$ cat src/rtl/alu_rr_arbiter.sv
// Round-robin arbiter sharing one ALU between eight requesters.
// One operation in flight; completion by alu_done or by timeout.
module alu_rr_arbiter #(
    parameter int N_REQ   = 8,
    parameter int SEL_W   = 3,
    parameter int TIMEOUT = 16,
    parameter int CNT_W   = 5
) (
    input  logic             clk,
    input  logic             rst,
    input  logic [N_REQ-1:0] req,
    input  logic             alu_done,
    output logic [SEL_W-1:0] sel,
    output logic [N_REQ-1:0] grant,
    output logic             alu_start,
    output logic [N_REQ-1:0] ack,
    output logic             err,
    output logic             busy
);

    typedef enum logic [1:0] {
        IDLE,
        START,
        WAIT,
        DONE
    } state_t;

    localparam bit               TO_EN = (TIMEOUT != 0);
    localparam logic [CNT_W-1:0] T_MAX = CNT_W'(TIMEOUT - 1);
    localparam logic [N_REQ-1:0] ONE   = N_REQ'(1);

    state_t           state_q, state_d;
    logic [SEL_W-1:0] sel_q, sel_d;
    logic [SEL_W-1:0] ptr_q, ptr_d;
    logic [CNT_W-1:0] timer_q, timer_d;
    logic             err_q, err_d;

    logic [SEL_W-1:0] win;
    logic [SEL_W-1:0] idx;
    logic             found;
    logic [N_REQ-1:0] oh;

    // First set request at or after ptr, wrapping modulo N_REQ
    always_comb begin
        found = 1'b0;
        win   = ptr_q;
        idx   = ptr_q;
        for (int i = 0; i < N_REQ; i++) begin
            idx = ptr_q + SEL_W'(i);
            if (!found && req[idx]) begin
                found = 1'b1;
                win   = idx;
            end
        end
    end

    always_comb begin
        state_d = state_q;
        sel_d   = sel_q;
        ptr_d   = ptr_q;
        timer_d = timer_q;
        err_d   = err_q;
        unique case (state_q)
            IDLE: begin
                if (found) begin
                    sel_d   = win;
                    err_d   = 1'b0;
                    state_d = START;
                end
            end
            START: begin
                timer_d = '0;
                state_d = WAIT;
            end
            WAIT: begin
                if (alu_done) begin
                    err_d   = 1'b0;
                    state_d = DONE;
                end else begin
                    timer_d = timer_q + CNT_W'(1);
                    if (TO_EN && timer_q == T_MAX) begin
                        err_d   = 1'b1;
                        state_d = DONE;
                    end
                end
            end
            DONE: begin
                ptr_d   = sel_q + SEL_W'(1);
                state_d = IDLE;
            end
            default: state_d = IDLE;
        endcase
    end

    always_ff @(posedge clk) begin
        if (rst) begin
            state_q <= IDLE;
            sel_q   <= '0;
            ptr_q   <= '0;
            timer_q <= '0;
            err_q   <= 1'b0;
        end else begin
            state_q <= state_d;
            sel_q   <= sel_d;
            ptr_q   <= ptr_d;
            timer_q <= timer_d;
            err_q   <= err_d;
        end
    end

    // Moore decode of registered state, winner and flag
    assign oh        = ONE << sel_q;
    assign sel       = sel_q;
    assign busy      = (state_q != IDLE);
    assign alu_start = (state_q == START);
    assign grant     = busy ? oh : '0;
    assign ack       = (state_q == DONE) ? oh : '0;
    assign err       = (state_q == DONE) && err_q;

endmodule

$ cat config.mk
export PLATFORM = ihp-sg13g2
export DESIGN_NAME = alu_rr_arbiter
export DESIGN_NICKNAME = d
export VERILOG_FILES = /design/src/rtl/alu_rr_arbiter.sv
export SDC_FILE = /design/constraint.sdc
export NUM_CORES = 1
export LEC_CHECK = 0
export ABC_CLOCK_PERIOD_IN_PS = 1600
export BUFFER_PORTS_ARGS = -buffer_cell sg13g2_buf_1
export CAP_MARGIN = 20
export CORE_ASPECT_RATIO = 0.9
export CORE_MARGIN = 20
export CORE_UTILIZATION = 30
export CTS_CLUSTER_SIZE = 8
export DETAILED_ROUTE_END_ITERATION = 12
export GPL_TIMING_DRIVEN = 1
export PLACE_DENSITY_LB_ADDON = 0.3
export SYNTH_ARGS = -nofsm -noshare
export SYNTH_HDL_FRONTEND = slang
export SYNTH_SLANG_ARGS = --single-unit
$ cat constraint.sdc
create_clock -name clk -period 1.6 [get_ports clk]
set_input_delay 0.16 -clock clk [delete_from_list [all_inputs] [get_ports clk]]
set_output_delay 0.16 -clock clk [all_outputs]
set_load 0.005 [all_outputs]
After elaboration in Yosys (flattened, before gate mapping)
Cells that the tools add are included.
{"block": "word_totals", "reg_bits": 14, "out_inout_bits": 22, "elab_cells": 96}
{"block": "op_classes", "n_addsub": 9, "n_lt_le_gt_ge": 8, "n_eq_ne": 7, "n_shift": 1, "muxes": 43, "reduce_logical": 23}
{"op": "$lt A3 B4 Y1 const B", "count": 8}
{"op": "$bmux W1 S3", "count": 8}
{"op": "$mux W3", "count": 7}
{"op": "$mux W1", "count": 19}
{"op": "$mux W8", "count": 2}
{"op": "$add A3 B3 Y3 const B", "count": 4}
{"op": "$pmux W5 S2", "count": 1}
{"op": "$logic_and A1 B1 Y1", "count": 8}
{"op": "$pmux W2 S4", "count": 1}
{"op": "$shl A1 B3 Y8 const A", "count": 1}
{"op": "$logic_not A1 Y1", "count": 7}
{"op": "$add A3 B1 Y3 const B", "count": 2}
{"op": "$add A3 B2 Y3 const B", "count": 2}
{"op": "$mux W2", "count": 3}
{"op": "$reduce_and A2 Y1", "count": 3}
{"op": "$reduce_bool A2 Y1", "count": 3}
{"op": "$add A5 B1 Y5 const B", "count": 1}
{"op": "$eq A5 B4 Y1 const B", "count": 1}
{"op": "$mux W5", "count": 1}
{"op": "$eq A2 B2 Y1 const B", "count": 2}
{"op": "$ne A2 B2 Y1 const B", "count": 2}
{"op": "$ne A3 B3 Y1 const B", "count": 1}
{"op": "$reduce_and A3 Y1", "count": 1}
{"op": "$eq A2 B1 Y1 const B", "count": 1}
{"op": "other kinds (2)", "count": 2}

Logic depth before layout (Yosys ltp)
{"block": "logic_depth", "word_depth": 26, "ltp_mapped": 9, "depth_no_buf": 7}

Worst setup path before layout
Ideal clock, no wire load.
{"block": "synth_path", "kind": "register -> register", "start": "register ptr_q[1]", "end": "register err_q", "setup_ps": 138, "arrival_ps": 1257, "path_slack_ps": 205, "stages_incl_launch_ff": 9, "path_buffers": 1, "cell_sequence": "dfrbpq_1 -> buf_16 -> mux2_1 -> mux2_1 -> a21o_1 -> nor4_2 -> and2_1 -> a21oi_2 -> a221oi_1"}
{"block": "synth_via", "elab_chain_cells": 26, "word_cells_on_any_way": 47, "classes_between": "7 x add/sub; 1 x eq/ne; 24 x mux; 15 x reduce/logical"}
{"item": "start, declared", "line_no": "34", "source": "logic [SEL_W-1:0] ptr_q, ptr_d;"}
{"item": "start signal, assigned", "line_no": "105", "source": "ptr_q <= ptr_d;"}
{"item": "parallel branches: the longest is 23 deep, another holds $add A3 B1 Y3"}
{"item": "$mux W1 *", "line_no": "50", "source": "if (!found && req[idx]) begin"}
{"item": "$ne A2 B2 Y1 (no source line) *"}
{"item": "$reduce_and A3 Y1 (no source line) *"}
{"item": "end signal, assigned", "line_no": "107", "source": "err_q <= err_d;"}
{"item": "end, declared", "line_no": "36", "source": "logic err_q, err_d;"}
Mark *: on every way between the ends. The select of a mux whose other input is x is not followed.
A chain may end at the register's enable or synchronous reset.

Worst setup path after layout
{"block": "layout_path", "start": "register ptr_q[0]", "end": "register err_q"}
The elaborated chain is that of the path after synthesis.

==> results.cfg <==
[outcome]
outcome = finished, final reports clean

[clock_network]
cts_tree = built
clkLatencyLatePin_ps = 170
clk_pin_slew_ps = 50
cts.htree.levels = 1
clockBufferDepth = 2
cts_root_buf = buf_4
clock-sinks = 14
cts_buffers = 3

[setup_path]
crit_arrival_ps = 1570
crit_chain = buf_2 > buf_2 > nor2b_1 > o21ai_1 > nand3_1 > nor4_2 > and2_2 > a21oi_2 > a221oi_1
crit_type = register to register
end_kind = register
cpMaxStageDelayCell = dfrbpq_2
crit_cells = 9
crit_buf_inv = 2
crit_path_max_fanout = 4
r2r.worst_path.cells = 9
path_common_cell = buf_2
required_ps = 1630
cpPeakStageDelay_ps = 220
crit_family = simple AND/OR/NAND/NOR gates
crit_path_start_kind = register
r2r_slack_ps = 60

[timing]
drv_slew = 0
tns_ps = 0
worst_slew_pin_slew_ps = 289.4
finalHoldViolCount = 0
drv_fanout = 0
fin_crit_ps = 1541
setup_viol = 0
period_share = 0.9630
clock_skew_ps = 1.042
slew_headroom = 0.8846
whs_ps = 201.2
fmax_ghz = 0.6490

[route]
ant_nets = 0
avgRoutedWirePerCell_um = 22.43
viasPerCell = 6.000
dr.pass1.iters = 4
totalWireLength_mm = 6.885
drc = 0
first_iter_violations = 81
vias = 1842

[floorplan]
core_region_area_um2 = 9667
io_pins = 33
fp-row-count = 24
dieHeight_um = 136.1
floorplan.initialDensity = 0.3181
dieWidth_um = 146.7
die_area_um2 = 19960
taps = 0

[power_and_ir_drop]
power_density_nw_per_um2 = 275.5
power_leakage_uw = 0.3846
ir_worst_vdd_v = 0.003414

[place]
placed_area_um2 = 3525
port_buffers = 32
dp_hpwl_mm = 5.565
finalWeightedCongestion = 0.5468
placedCellCount = 300

[global_route]
use_metal3 = 0.08105
grt_use_metal2 = 0.1052
grt_max_degree = 9
grtUsageTotal = 0.04581
grt.overflow.total = 0
grt_pass1_vias = 1882
grt_util_metal4 = 0
antenna_found_initial = 0
grt-busiest-layer = Metal2
grt_first_pass_wirelength_mm = 10.83

[synthesis]
syn_avg_cell_area_um2 = 13.31
syn-instance-count = 231
ys_seq_area_frac = 0.2230
ys_seq_elements = 14
netlist.top_cell.by_area = dfrbpq_1
synthDistinctLibCells = 34
synth_top_area_frac = 0.2230
yosysWarnings = 1
ys_top_cells_by_area = dfrbpq_1, mux2_1, mux4_1
synth_area_um2 = 3075
synthFlopType = dfrbpq_1

[final_layout]
nets = 320
fin_area_um2 = 3623
post-route-util = 0.3748
n_fill_cell = 656
drive_gt1_frac = 0.07166
area_growth_pct = 17.82
most-common-layout-cells = buf_1, nor2_1, mux2_1
layout_commonest_cell = buf_1
diodes = 0
final_cells = 307

[min_path]
min_path_cells = 2
min_path_type = input pin to register

[flow_run]
maxCapViolations = 0
path summary, 6_finish.rpt:
| check | startpoint | endpoint |
|---|---|---|
| worst max-delay path | ptr_q[0] | err_q |
| worst min-delay path | rst | err_q |
| worst max register to register | ptr_q[0] | err_q |
| worst min register to register | err_q | err_q |
registers in the layout (all words and copies together) (netlist names):
name and flops:
ptr_q 3, err_q 1, timer_q 5, state_q 2
sel 3
repair_timing:
item | 4_1_cts | 5_1_grt
resized for setup | 3 | 7
hold endpoints to repair | 0 | 0
setup buffers | 1 | 3
gates cloned | 0 | 0
hold buffers | 0 | 0
pin swaps | 1 | 6
setup endpoints to repair | 1 | 5
cells in the mapped netlist (2+ instances only):
cell,instances
mux2_1,17
nand2_1,13
xnor2_1,5
a21oi_1,14
nor3_1,14
a22oi_1,4
buf_2,4
nor2b_1,10
nand3b_1,3
a21o_1,5
and3_1,2
or4_1,3
buf_8,3
o21ai_1,15
a221oi_1,7
inv_1,14
and2_1,6
nand2b_1,7
buf_1,6
nor2_1,25
mux4_1,5
nand4_1,2
xor2_1,2
dfrbpq_1,14
nor4_1,5
nand3_1,13
or2_1,6
stage by stage:
step           total power (uW)  setup WS, ps
3_3_place_gp              845.7         79.70
4_1_cts                   993.5         29.43
3_5_place_dp              848.0        -17.28
6_report                  998.4         59.17
5_1_grt                    1050        -44.97
2_1_floorplan             757.5         204.9
final cells by class:
class	instances	area [um2]	area share
inverters	15	85.28	0.02354
clock buffers	3	43.55	0.01202
tie cells	14	101.6	0.02804
repair buffers	75	600.6	0.1657
multi-input cells	186	2103	0.5804
flip-flops and latches	14	689.5	0.1903
layer usage:
layer	wire length, um	part of all wire	vias up
Metal2	3437	0.50	846
Metal4	91	0.013	0
Metal1	-	-	977
Metal5	0	0	-
Metal3	3356	0.49	19
report_power, final:
| part | switching, uW | internal (uW) | total (uW) |
|---|---|---|---|
| registers | 14.2 | 499 | 513 |
| logic | 193 | 151 | 344 |
| clock network | 72.2 | 69.3 | 142 |
| total | 279 | 719 | 998 |
kinds of logic after synthesis:
kind of cell | count (synthesis) | synth area share
simple gates | 111 | 0.3257
compound gates | 46 | 0.1581
buf+inv | 30 | 0.09558
mux | 22 | 0.1622
flops | 14 | 0.2230
xor+xnor | 7 | 0.03304
other cells | 1 | 0.002360
worst register-to-register path: stages, from the launching register on:
cell,delay (ps)
dfrbpq_2,220
buf_2,120
buf_2,110
nor2b_1,40
o21ai_1,90
nand3_1,210
nor4_2,220
and2_2,170
a21oi_2,70
a221oi_1,160
Power figures use the tool's default switching activity.
